`config.mk`:
```
export PLATFORM = asap7
export DESIGN_NAME = ram_scan_stats_flat
export DESIGN_NICKNAME = d
export VERILOG_FILES = /design/src/rtl/ram_scan_stats_pkg.sv /design/src/rtl/ram_scan_stats_if.sv /design/src/rtl/ram_scan_stats_valid_delay_line.sv /design/src/rtl/ram_scan_stats.sv /design/src/flat_wrapper.sv
export SDC_FILE = /design/constraint.sdc
export NUM_CORES = 1
export LEC_CHECK = 0
export BUFFER_PORTS_ARGS = -buffer_cell BUFx2_ASAP7_75t_R
export CAP_MARGIN = 25
export CORE_MARGIN = 1
export CORE_UTILIZATION = 53
export CORNER = BC
export CTS_CLUSTER_SIZE = 10
export DETAILED_ROUTE_END_ITERATION = 16
export HOLD_SLACK_MARGIN = 2.0
export PLACE_DENSITY = 0.82
export REMOVE_ABC_BUFFERS = 1
export SYNTH_ARGS = -nofsm -noshare
export SYNTH_HDL_FRONTEND = slang
export SYNTH_SLANG_ARGS = --single-unit
```
`constraint.sdc`:
```
# times in ps, capacitances in fF
create_clock -name CLOCK_50_I -period 230 [get_ports CLOCK_50_I]
set_clock_uncertainty 20 [all_clocks]
set_input_delay 34.5 -clock CLOCK_50_I [delete_from_list [all_inputs] [get_ports CLOCK_50_I]]
set_output_delay 34.5 -clock CLOCK_50_I [all_outputs]
set_load 3 [all_outputs]
```
`src/rtl/ram_scan_stats_pkg.sv`:
```
// Shared types and default widths for the RAM scan statistics block.
package ram_scan_pkg;

   localparam int SCAN_ADDR_W = 9;
   localparam int SCAN_DATA_W = 8;

   typedef enum logic [1:0] {
      S_IDLE  = 2'd0,
      S_SCAN  = 2'd1,
      S_DRAIN = 2'd2,
      S_DONE  = 2'd3
   } scan_state_e;

endpackage

```
`src/rtl/ram_scan_stats_if.sv`:
```
// Handshake, RAM port and result bus between the scanner and its surroundings.
interface ram_scan_stats_if
   import ram_scan_pkg::*;
#(
   parameter int ADDR_W = SCAN_ADDR_W,
   parameter int DATA_W = SCAN_DATA_W
);
   logic              START_I;
   logic [DATA_W-1:0] MATCH_VALUE_I;
   logic [ADDR_W-1:0] RAM_ADDRESS_O;
   logic [DATA_W-1:0] RAM_READ_DATA_I;
   logic              BUSY_O;
   logic              DONE_O;
   logic [DATA_W-1:0] MAX_VALUE_O;
   logic [ADDR_W-1:0] MAX_ADDRESS_O;
   logic [ADDR_W:0]   MATCH_COUNT_O;

   // master: the surroundings (control, RAM, display); slave: the scanner
   modport master (
      output START_I, MATCH_VALUE_I, RAM_READ_DATA_I,
      input  RAM_ADDRESS_O, BUSY_O, DONE_O, MAX_VALUE_O, MAX_ADDRESS_O, MATCH_COUNT_O
   );

   modport slave (
      input  START_I, MATCH_VALUE_I, RAM_READ_DATA_I,
      output RAM_ADDRESS_O, BUSY_O, DONE_O, MAX_VALUE_O, MAX_ADDRESS_O, MATCH_COUNT_O
   );
endinterface

```
`src/rtl/ram_scan_stats_valid_delay_line.sv`:
```
// Shift register carrying {valid, address} alongside the RAM read latency.
module valid_delay_line #(
   parameter int ADDR_W = 9,
   parameter int STAGES = 1
)(
   input  logic              i_clk,
   input  logic              i_rst,
   input  logic              i_valid,
   input  logic [ADDR_W-1:0] i_addr,
   output logic              o_valid,
   output logic [ADDR_W-1:0] o_addr
);
   logic              r_valid [STAGES];
   logic [ADDR_W-1:0] r_addr  [STAGES];

   genvar gi;
   generate
      for (gi = 0; gi < STAGES; gi++) begin : g_stage
         if (gi == 0) begin : g_head
            always_ff @(posedge i_clk or posedge i_rst) begin
               if (i_rst) begin
                  r_valid[0] <= 1'b0;
                  r_addr[0]  <= '0;
               end else begin
                  r_valid[0] <= i_valid;
                  r_addr[0]  <= i_addr;
               end
            end
         end else begin : g_tail
            always_ff @(posedge i_clk or posedge i_rst) begin
               if (i_rst) begin
                  r_valid[gi] <= 1'b0;
                  r_addr[gi]  <= '0;
               end else begin
                  r_valid[gi] <= r_valid[gi-1];
                  r_addr[gi]  <= r_addr[gi-1];
               end
            end
         end
      end
   endgenerate

   assign o_valid = r_valid[STAGES-1];
   assign o_addr  = r_addr[STAGES-1];
endmodule

```
`src/rtl/ram_scan_stats.sv`:
```
// Sweeps a synchronous-read RAM and publishes max value, its lowest address
// and the count of words equal to a compare value latched at start.
module ram_scan_stats
   import ram_scan_pkg::*;
#(
   parameter int ADDR_W = SCAN_ADDR_W,
   parameter int DATA_W = SCAN_DATA_W,
   parameter int RD_LAT = 1
)(
   input  logic             CLOCK_50_I,
   input  logic             RESET_I,
   ram_scan_stats_if.slave  bus
);
   scan_state_e       r_state;
   logic [ADDR_W-1:0] r_addr;
   logic              r_busy;
   logic              r_done;
   logic [DATA_W-1:0] r_max_out;
   logic [ADDR_W-1:0] r_max_addr_out;
   logic [ADDR_W:0]   r_count_out;
   logic [DATA_W-1:0] r_match_val;
   logic [DATA_W-1:0] r_run_max;
   logic [ADDR_W-1:0] r_run_addr;
   logic [ADDR_W:0]   r_run_count;
   logic              r_have_max;
   logic              r_publish;

   logic              w_pipe_valid;
   logic [ADDR_W-1:0] w_pipe_addr;
   logic              w_accept;
   logic              w_push;
   logic              w_last;
   logic              w_take_max;
   logic              w_is_match;

   valid_delay_line #(
      .ADDR_W (ADDR_W),
      .STAGES (RD_LAT)
   ) u_valid_delay (
      .i_clk   (CLOCK_50_I),
      .i_rst   (RESET_I),
      .i_valid (w_push),
      .i_addr  (r_addr),
      .o_valid (w_pipe_valid),
      .o_addr  (w_pipe_addr)
   );

   always_comb begin
      w_accept   = bus.START_I && ((r_state == S_IDLE) || (r_state == S_DONE));
      w_push     = (r_state == S_SCAN);
      w_last     = w_pipe_valid && (w_pipe_addr == '1);
      // first valid word seeds the running max so an all-zero RAM reports address 0
      w_take_max = w_pipe_valid && (!r_have_max || (bus.RAM_READ_DATA_I > r_run_max));
      w_is_match = w_pipe_valid && (bus.RAM_READ_DATA_I == r_match_val);
   end

   always_ff @(posedge CLOCK_50_I or posedge RESET_I) begin
      if (RESET_I) begin
         r_state        <= S_IDLE;
         r_addr         <= '0;
         r_busy         <= 1'b0;
         r_done         <= 1'b0;
         r_max_out      <= '0;
         r_max_addr_out <= '0;
         r_count_out    <= '0;
         r_match_val    <= '0;
         r_run_max      <= '0;
         r_run_addr     <= '0;
         r_run_count    <= '0;
         r_have_max     <= 1'b0;
         r_publish      <= 1'b0;
      end else begin
         r_publish <= w_last;

         if (w_take_max) begin
            r_run_max  <= bus.RAM_READ_DATA_I;
            r_run_addr <= w_pipe_addr;
            r_have_max <= 1'b1;
         end
         if (w_is_match) begin
            r_run_count <= r_run_count + 1'b1;
         end

         case (r_state)
            S_IDLE, S_DONE: begin
               if (w_accept) begin
                  r_state     <= S_SCAN;
                  r_addr      <= '0;
                  r_busy      <= 1'b1;
                  r_done      <= 1'b0;
                  r_match_val <= bus.MATCH_VALUE_I;
                  r_run_max   <= '0;
                  r_run_addr  <= '0;
                  r_run_count <= '0;
                  r_have_max  <= 1'b0;
               end
            end
            S_SCAN: begin
               // wraps to 0 after the last address; that value is never pushed
               r_addr <= r_addr + 1'b1;
               if (r_addr == '1) begin
                  r_state <= S_DRAIN;
               end
            end
            S_DRAIN: begin
               if (r_publish) begin
                  r_state        <= S_DONE;
                  r_busy         <= 1'b0;
                  r_done         <= 1'b1;
                  r_max_out      <= r_run_max;
                  r_max_addr_out <= r_run_addr;
                  r_count_out    <= r_run_count;
               end
            end
            default: r_state <= S_IDLE;
         endcase
      end
   end

   assign bus.RAM_ADDRESS_O = r_addr;
   assign bus.BUSY_O        = r_busy;
   assign bus.DONE_O        = r_done;
   assign bus.MAX_VALUE_O   = r_max_out;
   assign bus.MAX_ADDRESS_O = r_max_addr_out;
   assign bus.MATCH_COUNT_O = r_count_out;
endmodule

```
`src/flat_wrapper.sv`:
```
// flat-port wrapper written by rule: the top's interface ports become plain ports
module ram_scan_stats_flat import ram_scan_pkg::*;
#(
   parameter int ADDR_W = SCAN_ADDR_W,
   parameter int DATA_W = SCAN_DATA_W,
   parameter int RD_LAT = 1
)
  (CLOCK_50_I, RESET_I, bus_START_I, bus_MATCH_VALUE_I, bus_RAM_READ_DATA_I, bus_RAM_ADDRESS_O, bus_BUSY_O, bus_DONE_O, bus_MAX_VALUE_O, bus_MAX_ADDRESS_O, bus_MATCH_COUNT_O);
  ram_scan_stats_if #(.ADDR_W(ADDR_W), .DATA_W(DATA_W)) bus_i ();
  input  logic CLOCK_50_I;
  input  logic RESET_I;
  input wire logic [$bits(bus_i.START_I)-1:0] bus_START_I;
  input wire logic [$bits(bus_i.MATCH_VALUE_I)-1:0] bus_MATCH_VALUE_I;
  input wire logic [$bits(bus_i.RAM_READ_DATA_I)-1:0] bus_RAM_READ_DATA_I;
  output wire logic [$bits(bus_i.RAM_ADDRESS_O)-1:0] bus_RAM_ADDRESS_O;
  output wire logic [$bits(bus_i.BUSY_O)-1:0] bus_BUSY_O;
  output wire logic [$bits(bus_i.DONE_O)-1:0] bus_DONE_O;
  output wire logic [$bits(bus_i.MAX_VALUE_O)-1:0] bus_MAX_VALUE_O;
  output wire logic [$bits(bus_i.MAX_ADDRESS_O)-1:0] bus_MAX_ADDRESS_O;
  output wire logic [$bits(bus_i.MATCH_COUNT_O)-1:0] bus_MATCH_COUNT_O;
  assign bus_i.START_I = bus_START_I;
  assign bus_i.MATCH_VALUE_I = bus_MATCH_VALUE_I;
  assign bus_i.RAM_READ_DATA_I = bus_RAM_READ_DATA_I;
  assign bus_RAM_ADDRESS_O = bus_i.RAM_ADDRESS_O;
  assign bus_BUSY_O = bus_i.BUSY_O;
  assign bus_DONE_O = bus_i.DONE_O;
  assign bus_MAX_VALUE_O = bus_i.MAX_VALUE_O;
  assign bus_MAX_ADDRESS_O = bus_i.MAX_ADDRESS_O;
  assign bus_MATCH_COUNT_O = bus_i.MATCH_COUNT_O;
  ram_scan_stats #(.ADDR_W(ADDR_W), .DATA_W(DATA_W), .RD_LAT(RD_LAT)) u_core (.CLOCK_50_I(CLOCK_50_I), .RESET_I(RESET_I), .bus(bus_i));
endmodule
```
==> summary.txt, run 1 <==
status -> finished clean
R2R depth -> 5
worst r2r src -> u_core.r_run_max[0]
RSZ-0062 raised after global routing -> yes
Die Ht -> 12.9 um
average size of a mapped cell -> 0.154 um2
core region area -> 118 um2
Hold WC Path Type -> in -> async
IO Pins -> 57
Fmax -> 4350 MHz
Initial Util -> 53.9%
Seq/Total Area, Yosys -> 51.9%
DRT Wirelength -> 1190 um
Setup TNS -> 0 ps
critical path endpoint category -> register
fill count -> 611
Die X -> 12.9 um
Routed Antenna Nets -> 0
post-DR wirelength/cell -> 1.71 um
DRT Pass-1 Iters -> 4
share of cells above drive strength 1 -> 39.3%
clk sinks -> 87
DIE AREA -> 168 um2
synth unique cells -> 39
FF-to-FF setup slack -> 0.02 ps
first-pass GRT wire length -> 1950 um
Finished Core Util -> 67.6%
clk slew on worst S/H paths -> 21 ps
#FFs+latches synth -> 87
Leak Pwr -> 46.8 nW
crit path launch type -> register
vias per std cell -> 6.49
Crit Path Max Fanout -> 18
Detail Placement HPWL -> 865 um
drc violations -> 0
number of I/O port buffers -> 56
GRT Total Usage -> 8.99%
Final Cell Area -> 79.6 um2
Tightest Pin Transition -> 86.8 ps
pin count of the biggest net entering global routing -> 37
vias in the first global route -> 4207
RePlAce Congestion -> 0.595
Setup CP Type -> reg -> reg
CTS resizes -> 0
GRT overflow -> 0
nets -> 630
Rel. slew slack -> 72.9%
synth warn -> 1
fraction of registers with async set/reset -> 100%
Mapped Cells -> 412
Synth Cell Area -> 63.5 um2
antenna cell count -> 0
Final setup viols -> 0
Skew-Pair Late Insertion Delay -> 49 ps
maximum VDD drop -> 5.50 mV
CP Launch Point -> u_core.r_run_max[0]
final worst-path cycle share -> 100%
ys flop type -> DFFASRHQNx1
Critical Path RT -> 245 ps
clock buffer depth -> 2
pwr/cell area -> 9690 nW/um2
Area Growth Syn to Fin -> 25.3%
# rows -> 40
TritonCTS clock tree -> done
H-tree Lvls -> 3
max_cap viols -> 0
Worst EP arrival -> 245 ps
final slew viol count -> 0
Tmin final -> 230 ps
Final Hold Fails -> 0
Post-DP Area -> 75.1 um2
Inserted Clock Buffers -> 9
Via Count -> 4515
initial DRC count -> 136
RR Endpoint -> u_core.r_run_addr[7]
CTS root buffer -> BUFx4
## routing by layer
| metal | vias to the layer above | GRT usage [%] | routed length (um) |
|---|---|---|---|
| M2 | 2491 | 20.2 | 416 |
| M6 | 0 | 0 | 1 |
| M4 | 44 | 2.85 | 127 |
| M7 | - | 0 | 0 |
| M5 | 2 | 3.09 | 45 |
| M3 | 284 | 18.2 | 599 |
| M1 | 1694 | - | - |
## synthesized netlist by cell type, types with 2 or more instances
| cell type | count | area (um2) |
|---|---|---|
| AND2x2 | 14 | 1.22 |
| AND3x1 | 13 | 1.14 |
| AND5x1 | 3 | 0.350 |
| AO21x1 | 20 | 1.75 |
| AO22x1 | 2 | 0.262 |
| AOI211x1 | 9 | 1.57 |
| AOI21x1 | 2 | 0.233 |
| BUFx2 | 16 | 1.17 |
| BUFx3 | 4 | 0.350 |
| BUFx6f | 3 | 0.437 |
| DFFASRHQNx1 | 87 | 33.0 |
| INVx1 | 55 | 2.41 |
| MAJx2 | 2 | 0.262 |
| NAND2x1 | 41 | 3.59 |
| NOR2x1 | 12 | 1.05 |
| OA211x2 | 19 | 2.22 |
| OA21x2 | 39 | 3.98 |
| OA22x2 | 2 | 0.292 |
| OAI21x1 | 9 | 1.05 |
| OR2x2 | 6 | 0.525 |
| OR3x1 | 16 | 1.40 |
| OR4x1 | 9 | 0.919 |
| OR5x1 | 2 | 0.233 |
| XNOR2x2 | 6 | 0.962 |
| XOR2x1 | 2 | 0.350 |
| XOR2x2 | 6 | 0.962 |
## critical path, cell delays in order (launching register included)
cell and delay [ps]:
DFFASRHQNx1 52, XOR2x2 28, AND5x1 29, AOI21x1 30
OA211x2 43, AOI211x1 11
## what timing repair did
item,in CTS,in global routing
setup buffers,5,3
hold endpoints to repair,33,0
hold buffers,27,0
setup endpoints to repair,17,10
pin swaps,0,12
## registers in the layout, summed over array words and instances (netlist names), 2 cells and up
| name | cells |
|---|---|
| u_core.r_run_count | 10 |
| u_core.r_match_val | 8 |
| u_core.r_run_max | 8 |
| u_core.bus.MAX_ADDRESS_O | 9 |
| u_core.u_valid_delay.o_addr | 9 |
| u_core.bus.RAM_ADDRESS_O | 9 |
| u_core.r_run_addr | 9 |
| u_core.bus.MAX_VALUE_O | 8 |
| u_core.bus.MATCH_COUNT_O | 10 |
| u_core.r_state | 2 |
## worst max-delay path by stage
stage / end / slack (ps) / cells after the start
after floorplan: u_core.r_state[0] / -73 / 3
after global placement: u_core.r_run_max[4] / -9 / 5
after detailed placement: u_core.r_run_max[3] / -16 / 5
after CTS: u_core.r_run_count[8] / 2 / 6
after global routing: u_core.r_run_addr[7] / -1 / 5
final: u_core.r_run_addr[7] / 0.02 / 5
## placed cells by master, fill, tap and decap left out, types with 14 or more instances in the layout
| master | count |
|---|---|
| AND2x2 | 14 |
| DFFASRHQNx1 | 87 |
| TIEHIx1 | 87 |
| AO21x1 | 20 |
| BUFx2 | 84 |
| BUFx3 | 34 |
| OA21x2 | 39 |
| OR3x1 | 16 |
| NAND2x1 | 41 |
| INVx1 | 54 |
| OA211x2 | 19 |
## power breakdown
group,internal (mW),total [mW],switching [mW]
Clock,0.117,0.327,0.211
Combinational,0.0262,0.0671,0.0409
Sequential,0.377,0.377,0.000354
## kinds of logic (layout without fill, tap and decap cells)
| family | Yosys count | count (layout) | share of synthesized area (%) |
|---|---|---|---|
| AOI/OAI and AO/OA | 110 | 110 | 19.9 |
| adders and majority gates | 2 | 2 | 0.413 |
| xor gates and xnor gates | 14 | 14 | 3.58 |
| and+or+nand+nor | 120 | 120 | 17.2 |
| buffers and inverters | 78 | 196 | 6.86 |
| other | 1 | 87 | 0.0689 |
| DFF | 87 | 87 | 51.9 |
## metrics by stage
step           setup slack [ps]  hold slack [ps]  total power [mW]  cells
2_1_floorplan             -72.6             19.4             0.431    475
3_3_place_gp              -8.83             22.4             0.447    645
3_5_place_dp              -15.5             22.2             0.448    645
4_1_cts                    1.57             2.67             0.771    693
5_1_grt                   -1.30             2.55             0.794    696
6_report                 0.0238             3.36             0.771    696
## area by class of cell
class / instances / area, um2 / share of cell area [%]
well taps: 80 / 2.33 / 2.93
clock inverters: 6 / 0.729 / 0.916
tie cells: 87 / 3.81 / 4.78
flip-flops and latches: 87 / 33.0 / 41.4
inverters: 55 / 2.42 / 3.04
repair buffers: 125 / 10.2 / 12.8
multi-input cells: 246 / 26.1 / 32.8
clock buffers: 10 / 0.991 / 1.25
No activity file was read; power rests on OpenSTA's default activity.
==> inputs of run 2 (changes only) <==
--- a/config.mk
+++ b/config.mk
@@ -17,4 +17,6 @@
 export REMOVE_ABC_BUFFERS = 1
 export SYNTH_ARGS = -nofsm -noshare
 export SYNTH_HDL_FRONTEND = slang
+export SYNTH_HIERARCHICAL = 1
+export SYNTH_MINIMUM_KEEP_SIZE = 0
 export SYNTH_SLANG_ARGS = --single-unit
==> run 2 against run 1 <==
The run now ends with setup timing unresolved. Non-clock buffer count grew 3. Synthesized cell count up 1.2%. Die area is 0.40% lower. Largest cell class unchanged. Design area is 0.59% higher. Wire length decreased by 3.4%. Critical endpoint is now u_core/r_run_count[8]. Clock power increased by 9.2%. First-iteration DRC count up 21%. Register-to-register slack worse by 2 ps. Critical path depth unchanged.
==> summary.txt, run 2 <==
Initial Util -> 53.9% (about the same)
Fmax -> 4320 MHz (-0.75%)
RSZ-0062 raised after global routing -> yes
synth unique cells -> 32 (-18%)
clk sinks -> 87 (unchanged)
initial DRC count -> 164 (+21%)
maximum VDD drop -> 4.76 mV (-13%)
Crit path largest cell delay -> 48 ps (-4 ps)
Rel. slew slack -> 68.8% (-4.1 points)
commonest cells after routing, fill and taps aside -> 87 x DFFASRHQNx1, 87 x TIEHIx1, 83 x BUFx2
Post-synth top cells -> 87 x DFFASRHQNx1, 46 x INVx1, 44 x NAND2x1
post-DR wirelength/cell -> 1.63 um (-4.6%)
first-pass GRT wire length -> 1880 um (-3.3%)
core region area -> 117 um2 (-0.49%)
Final Hold Fails -> 0 (unchanged)
Inserted Clock Buffers -> 9 (unchanged)
CTS root buffer -> BUFx4
Synth top area share -> 52.2% (+0.25 points)
GRT Total Usage -> 8.73% (-0.25 points)
failing checks -> setup timing
IO Pins -> 57 (unchanged)
family with the most delay on the worst path -> simple AND/OR/NAND/NOR gates
Via Count -> 4439 (-1.7%)
# rows -> 40 (unchanged)
Tmin final -> 232 ps (+1.73 ps)
DRT Pass-1 Iters -> 4 (unchanged)
synth top area cells -> DFFASRHQNx1 52%, NAND2x1 6.1%, OA21x2 5.8%
#FFs+latches synth -> 87 (unchanged)
DRT Wirelength -> 1150 um (-3.4%)
Setup CP Type -> reg -> reg
Detail Placement HPWL -> 860 um (-0.47%)
nets -> 640 (+1.6%)
Skew-Pair Late Insertion Delay -> 47 ps (-2 ps)
share of cells above drive strength 1 -> 43.8% (+4.6 points)
vias per std cell -> 6.30 (-2.9%)
final worst-path cycle share -> 101% (+0.75 points)
Finished Layout Cells -> 705 (+1.3%)
Tightest Pin Transition -> 100 ps (+13.2 ps)
Final setup viols -> 1 (+1)
Clock Power Share -> 44.4% (+2.0 points)
RePlAce Congestion -> 0.552 (-7.2%)
pin count of the biggest net entering global routing -> 46 (+24%)
Die X -> 12.9 um (-0.20%)
Gate power share -> 8.6% (about the same)
Crit Path Max Fanout -> 4 (-14)
TritonCTS clock tree -> done
clk slew on worst S/H paths -> 19 ps (-2 ps)
Seq/Total Area, Yosys -> 52.2% (+0.25 points)
Area Growth Syn to Fin -> 26.7%
GRT overflow -> 0 (unchanged)
DP Cell Count -> 659 (+2.2%)
DIE AREA -> 167 um2 (-0.40%)
fraction of registers with async set/reset -> 100% (unchanged)
Mapped Cells -> 417 (+1.2%)
critical path depth -> 5 (unchanged)
Synth Cell Area -> 63.2 um2 (-0.48%)
CP max stage cell -> DFFASRHQNx1
Psw -> 0.225 mW (-10%)
final slew viol count -> 0 (unchanged)
PnR worst setup slack -> -1.71 ps (-1.73 ps)
clock buffer depth -> 2 (unchanged)
largest area contributor in the netlist -> DFFASRHQNx1
max_cap viols -> 0 (unchanged)
Worst Hold Slack -> 4.14 ps (+0.782 ps)
Die Ht -> 12.9 um (-0.20%)
pwr/cell area -> 10000 nW/um2 (+3.7%)
Hold WC Path Type -> in -> reg
Critical Path RT -> 247 ps (+2 ps)
sequential share of power -> 47.0% (-1.9 points)
drc violations -> 0 (unchanged)
vias in the first global route -> 4134 (-1.7%)
antenna cell count -> 0 (unchanged)
Buf/Inv on CP -> 0 (unchanged)
Worst EP arrival -> 248 ps (+4 ps)
Routed Antenna Nets -> 0 (unchanged)
switching share of total power -> 28.0% (-4.6 points)
Internal -> 0.579 mW (+11%)
R2R depth -> 5 (unchanged)
CP most frequent cell -> OR5x1
Leak Pwr -> 48.3 nW (+3.3%)
H-tree Lvls -> 3 (unchanged)
average size of a mapped cell -> 0.152 um2 (-1.7%)
crit path launch type -> register
critical path cell sequence -> OR5x1, OR3x1, OR5x1, XOR2x2, AND2x2
ys flop type -> DFFASRHQNx1
critical path endpoint category -> register
most common cell in the netlist -> DFFASRHQNx1
number of I/O port buffers -> 56 (unchanged)
hold path depth -> 3
synth warn -> 34 (+33)
status -> finished, violations left
==> run 2: cell count changes after synthesis, moves of 6 or more <==
| cell | previous run | this run |
|---|---|---|
| AND2x2 | 14 | 26 |
| INVx3 | 0 | 11 |
| AO21x1 | 20 | 13 |
| AO32x1 | 1 | 7 |
| AO21x2 | 0 | 10 |
| NOR2x1 | 12 | 19 |
| AOI211x1 | 9 | 0 |
| INVx1 | 55 | 46 |
==> run 2: worst paths after layout <==
check	slack [ps]	to	startpoint
worst max register to register	-2	u_core/r_run_count[8]	u_core/r_run_count[3]
worst min-delay path	4	u_core/r_state[1]	bus_START_I
worst max-delay path	-2	u_core/r_run_count[8]	u_core/r_run_count[3]
max in group asynchronous	112	u_core/r_match_val[0]	RESET_I
worst min register to register	23	u_core/r_publish	u_core/u_valid_delay/o_addr[0]
min in group asynchronous	7	u_core/u_valid_delay/o_addr[8]	RESET_I
==> run 2: worst register-to-register path: cells and delay by family (launching register included) <==
kind | cells | stage delay [ps]
flops | 1 | 48
simple gates | 4 | 124
xor+xnor | 1 | 29
==> run 2: final cells by class <==
cell class	count	area [um2]
inverters	57	2.83
flip-flops and latches	87	33.0
clock buffers	13	1.57
well taps	80	2.33
multi-input cells	251	25.7
clock inverters	2	0.160
fillers	587	37.2
tie cells	87	3.81
repair buffers	128	10.7
==> run 2: kinds of logic (layout without fill, tap and decap cells) <==
group,Yosys count,in the layout,synth area share [%]
AO/OA/AOI/OAI,101,101,17.1
XOR/XNOR,17,17,4.38
adder cells (fa/ha/maj),1,1,0.208
buffers and inverters,77,200,7.10
flip-flops,87,87,52.2
other,2,87,0.138
AND/OR/NAND/NOR,132,132,18.8
==> run 2: what timing repair did <==
item,in CTS,in global routing
hold buffers,19,7
resized for setup,1,0
setup buffers,0,5
pin swaps,1,6
endpoints found under the hold margin,45,7
setup endpoints to repair,2,14
==> run 2: metal layers <==
metal	wire length, um	vias to the layer above	global-route usage (%)
M1	-	1691	-
M2	409	2430	18.8
M3	588	272	17.7
M4	94	46	2.36
M5	57	0	4.30
M6	0	0	0
M7	0	-	0
==> run 2: stage by stage <==
step / setup WS (ps) / util, % / instance area [um2] / power (mW) / TNS [ps]
6_report: -1.71 / 68.3 / 80.1 / 0.804 / -1.71
5_1_grt: -3.64 / 68.3 / 80.1 / 0.826 / -10.1
4_1_cts: -0.120 / 67.5 / 79.1 / 0.803 / -0.120
3_5_place_dp: -5.65 / 64.8 / 76.0 / 0.448 / -11.1
3_3_place_gp: -2.57 / 64.8 / 76.0 / 0.447 / -2.57
2_1_floorplan: -64.0 / - / 65.2 / 0.428 / -2602
==> run 2: power groups by stage <==
stage,Combinational [mW],Clock [mW],Sequential (mW)
2_1_floorplan,0.0366,0,0.392
3_3_place_gp,0.0577,0,0.390
3_5_place_dp,0.0584,0,0.390
4_1_cts,0.0653,0.359,0.378
5_1_grt,0.0728,0.376,0.378
6_report,0.0689,0.357,0.378
==> inputs of run 3 (changes only) <==
--- a/config.mk
+++ b/config.mk
@@ -8,12 +8,13 @@
 export BUFFER_PORTS_ARGS = -buffer_cell BUFx2_ASAP7_75t_R
 export CAP_MARGIN = 25
 export CORE_MARGIN = 1
-export CORE_UTILIZATION = 53
+export CORE_UTILIZATION = 45
 export CORNER = BC
+export CTS_CLUSTER_DIAMETER = 30
 export CTS_CLUSTER_SIZE = 10
 export DETAILED_ROUTE_END_ITERATION = 16
 export HOLD_SLACK_MARGIN = 2.0
-export PLACE_DENSITY = 0.82
+export PLACE_DENSITY = 0.72
 export REMOVE_ABC_BUFFERS = 1
 export SYNTH_ARGS = -nofsm -noshare
 export SYNTH_HDL_FRONTEND = slang
==> run 3 against run 2 <==
The run now ends clean. Clock-buffer cell count unchanged. Wire length decreased by 1.7%. Cell count decreased by 0.14%. First-iteration DRC count decreased by 37%. Combinational power decreased by 4.2%. Sequential cell count unchanged. Sequential share of layout area increased by 0.21 points. Setup slack improved by 2.6 ps. Critical endpoint is now u_core/r_run_count[3]. Maximum frequency increased by 1.1%. Global-route usage decreased by 1.5 points. Largest power group is now the clock network.
==> summary.txt, run 3 (same netlist as run 2, synthesis figures left out) <==
status -> finished clean
IO Pins -> 57 (unchanged)
wl on M2 -> 439 um (+7.3%)
Fmax -> 4360 MHz (+1.1%)
Tmin final -> 229 ps (-2.60 ps)
Setup CP Type -> reg -> reg
DP Cell Count -> 658 (-0.15%)
RePlAce Congestion -> 0.547 (-0.96%)
core region area -> 137 um2 (+17%)
vias in the first global route -> 3906 (-5.5%)
RSZ-0062 raised after global routing -> yes
critical path endpoint category -> register
final worst-path cycle share -> 99.6% (-1.1 points)
first-pass GRT wire length -> 1830 um (-2.9%)
initial DRC count -> 103 (-37%)
Final Hold Fails -> 0 (unchanged)
H-tree Lvls -> 3 (unchanged)
nets -> 632 (-1.3%)
Detail Placement HPWL -> 828 um (-3.7%)
clk slew on worst S/H paths -> 20 ps (about the same)
Critical Path RT -> 245 ps (-2 ps)
number of I/O port buffers -> 56 (unchanged)
pin count of the biggest net entering global routing -> 37 (-20%)
share of cells above drive strength 1 -> 43.4% (-0.47 points)
vias per std cell -> 6.17 (-2.0%)
wire length on M4 -> 69 um (-27%)
Worst EP arrival -> 244 ps (-4 ps)
CP max stage cell -> DFFASRHQNx1
Hold WC Path Type -> in -> reg
commonest cells after routing, fill and taps aside -> 87 x DFFASRHQNx1, 87 x TIEHIx1, 82 x BUFx2
DRT Pass-1 Iters -> 3 (-1)
critical path cell sequence -> AO22x1, OR3x1, OR5x2, XOR2x2, AND2x2
Routed Antenna Nets -> 0 (unchanged)
Crit Path Max Fanout -> 6 (+2)
Setup TNS -> 0 ps (+1.71 ps)
post-DR wirelength/cell -> 1.61 um (-1.5%)
Rel. slew slack -> 68.7% (-0.094 points)
TritonCTS clock tree -> done
final slew viol count -> 0 (unchanged)
Initial Util -> 46.2% (-7.7 points)
antenna cell count -> 0 (unchanged)
clk sinks -> 87 (unchanged)
maximum VDD drop -> 4.87 mV (+2.4%)
DRT Wirelength -> 1130 um (-1.7%)
Inserted Clock Buffers -> 9 (unchanged)
Final setup viols -> 0 (-1)
Die X -> 13.9 um (+7.2%)
crit path launch type -> register
GRT Total Usage -> 7.28% (-1.5 points)
GRT overflow -> 0 (unchanged)
Skew-Pair Late Insertion Delay -> 48 ps (about the same)
Via Count -> 4344 (-2.1%)
CTS root buffer -> BUFx4
Crit path largest cell delay -> 51 ps (+4 ps)
DIE AREA -> 192 um2 (+15%)
Final Cell Area -> 79.7 um2 (-0.51%)
Tightest Pin Transition -> 100 ps (+0.301 ps)
Leak Pwr -> 47.6 nW (-1.5%)
Post-DP Area -> 75.3 um2 (-0.88%)
PnR worst setup slack -> 0.895 ps (+2.60 ps)
max_cap viols -> 0 (unchanged)
Area Growth Syn to Fin -> 26.0%
clock buffer depth -> 2 (unchanged)
fill count -> 712 (+21%)
Die Ht -> 13.9 um (+7.2%)
pwr/cell area -> 10500 nW/um2 (+4.9%)
Finished Core Util -> 58.3% (-10 points)
drc violations -> 0 (unchanged)
Finished Layout Cells -> 704 (-0.14%)
# rows -> 43 (+7.5%)
DR WL M3 -> 567 um (-3.6%)
dpl ws -> -4.51 ps (+1.14 ps)
-- run 3: cell types whose count changed in the layout (fill, tap and decap cells not counted) --
cell / change
BUFx3: -6
BUFx6f: -3
BUFx12: +1
BUFx2: -1
INVx3: +1
INVx4: -1
INVx5: +1
OA211x2: +1
OR4x1: -1
OR4x2: +1
-- run 3: final timing paths --
check	from	end	slack (ps)	depth (start not counted)
min in group asynchronous	RESET_I	u_core/u_valid_delay/o_addr[1]	8	5
worst min-delay path	bus_MATCH_VALUE_I[0]	u_core/r_match_val[0]	4	4
worst max-delay path	u_core/r_match_val[5]	u_core/r_run_count[3]	0.9	5
worst min register to register	u_core/bus.RAM_ADDRESS_O[8]	u_core/u_valid_delay/o_addr[8]	23	1
worst max register to register	u_core/r_match_val[5]	u_core/r_run_count[3]	0.9	5
max in group asynchronous	RESET_I	u_core/bus.MAX_VALUE_O[6]	107	5
-- run 3: metal layers --
layer,vias up,share of wire [%],global-route usage (%)
M7,-,0,0
M6,0,0,0
M5,0,4.7,2.91
M4,41,6.1,2.20
M3,215,50,14.7
M2,2410,39,16.0
M1,1678,-,-
-- run 3: what timing repair did --
item                                   CTS  global route
endpoints found under the hold margin   43             4
hold buffers                            22             4
gates resized for setup                  1             1
cloned                                   0             1
setup buffers                            0             3
pin swaps                                1             5
setup endpoints to repair                2            19
-- run 3: per-stage QoR --
stage	total power [mW]	hold slack [ps]
CTS	0.839	2.03
floorplan	0.428	6.47
finish	0.839	3.84
global placement	0.445	22.0
global route	0.861	2.30
detailed placement	0.446	22.1
-- run 3: where the power goes --
| part | internal, mW | total [mW] | switching (mW) |
|---|---|---|---|
| Clock | 0.199 | 0.396 | 0.197 |
| Sequential | 0.377 | 0.377 | 0.000372 |
| Combinational | 0.0268 | 0.0660 | 0.0392 |
-- run 3: critical path: cells and delay by family (launching register included) --
family / cells / cell delay, ps
xor+xnor: 1 / 29
compound gates: 1 / 26
flops: 1 / 51
simple gates: 3 / 89
-- run 3: cell type report --
type | instances | area (um2) | area share [%]
flip-flops and latches | 87 | 33.0 | 41.4
multi-input cells | 252 | 25.8 | 32.4
inverters | 57 | 2.83 | 3.55
tie cells | 87 | 3.81 | 4.78
clock buffers | 13 | 1.74 | 2.18
repair buffers | 119 | 9.74 | 12.2
well taps | 86 | 2.51 | 3.15
clock inverters | 3 | 0.248 | 0.311
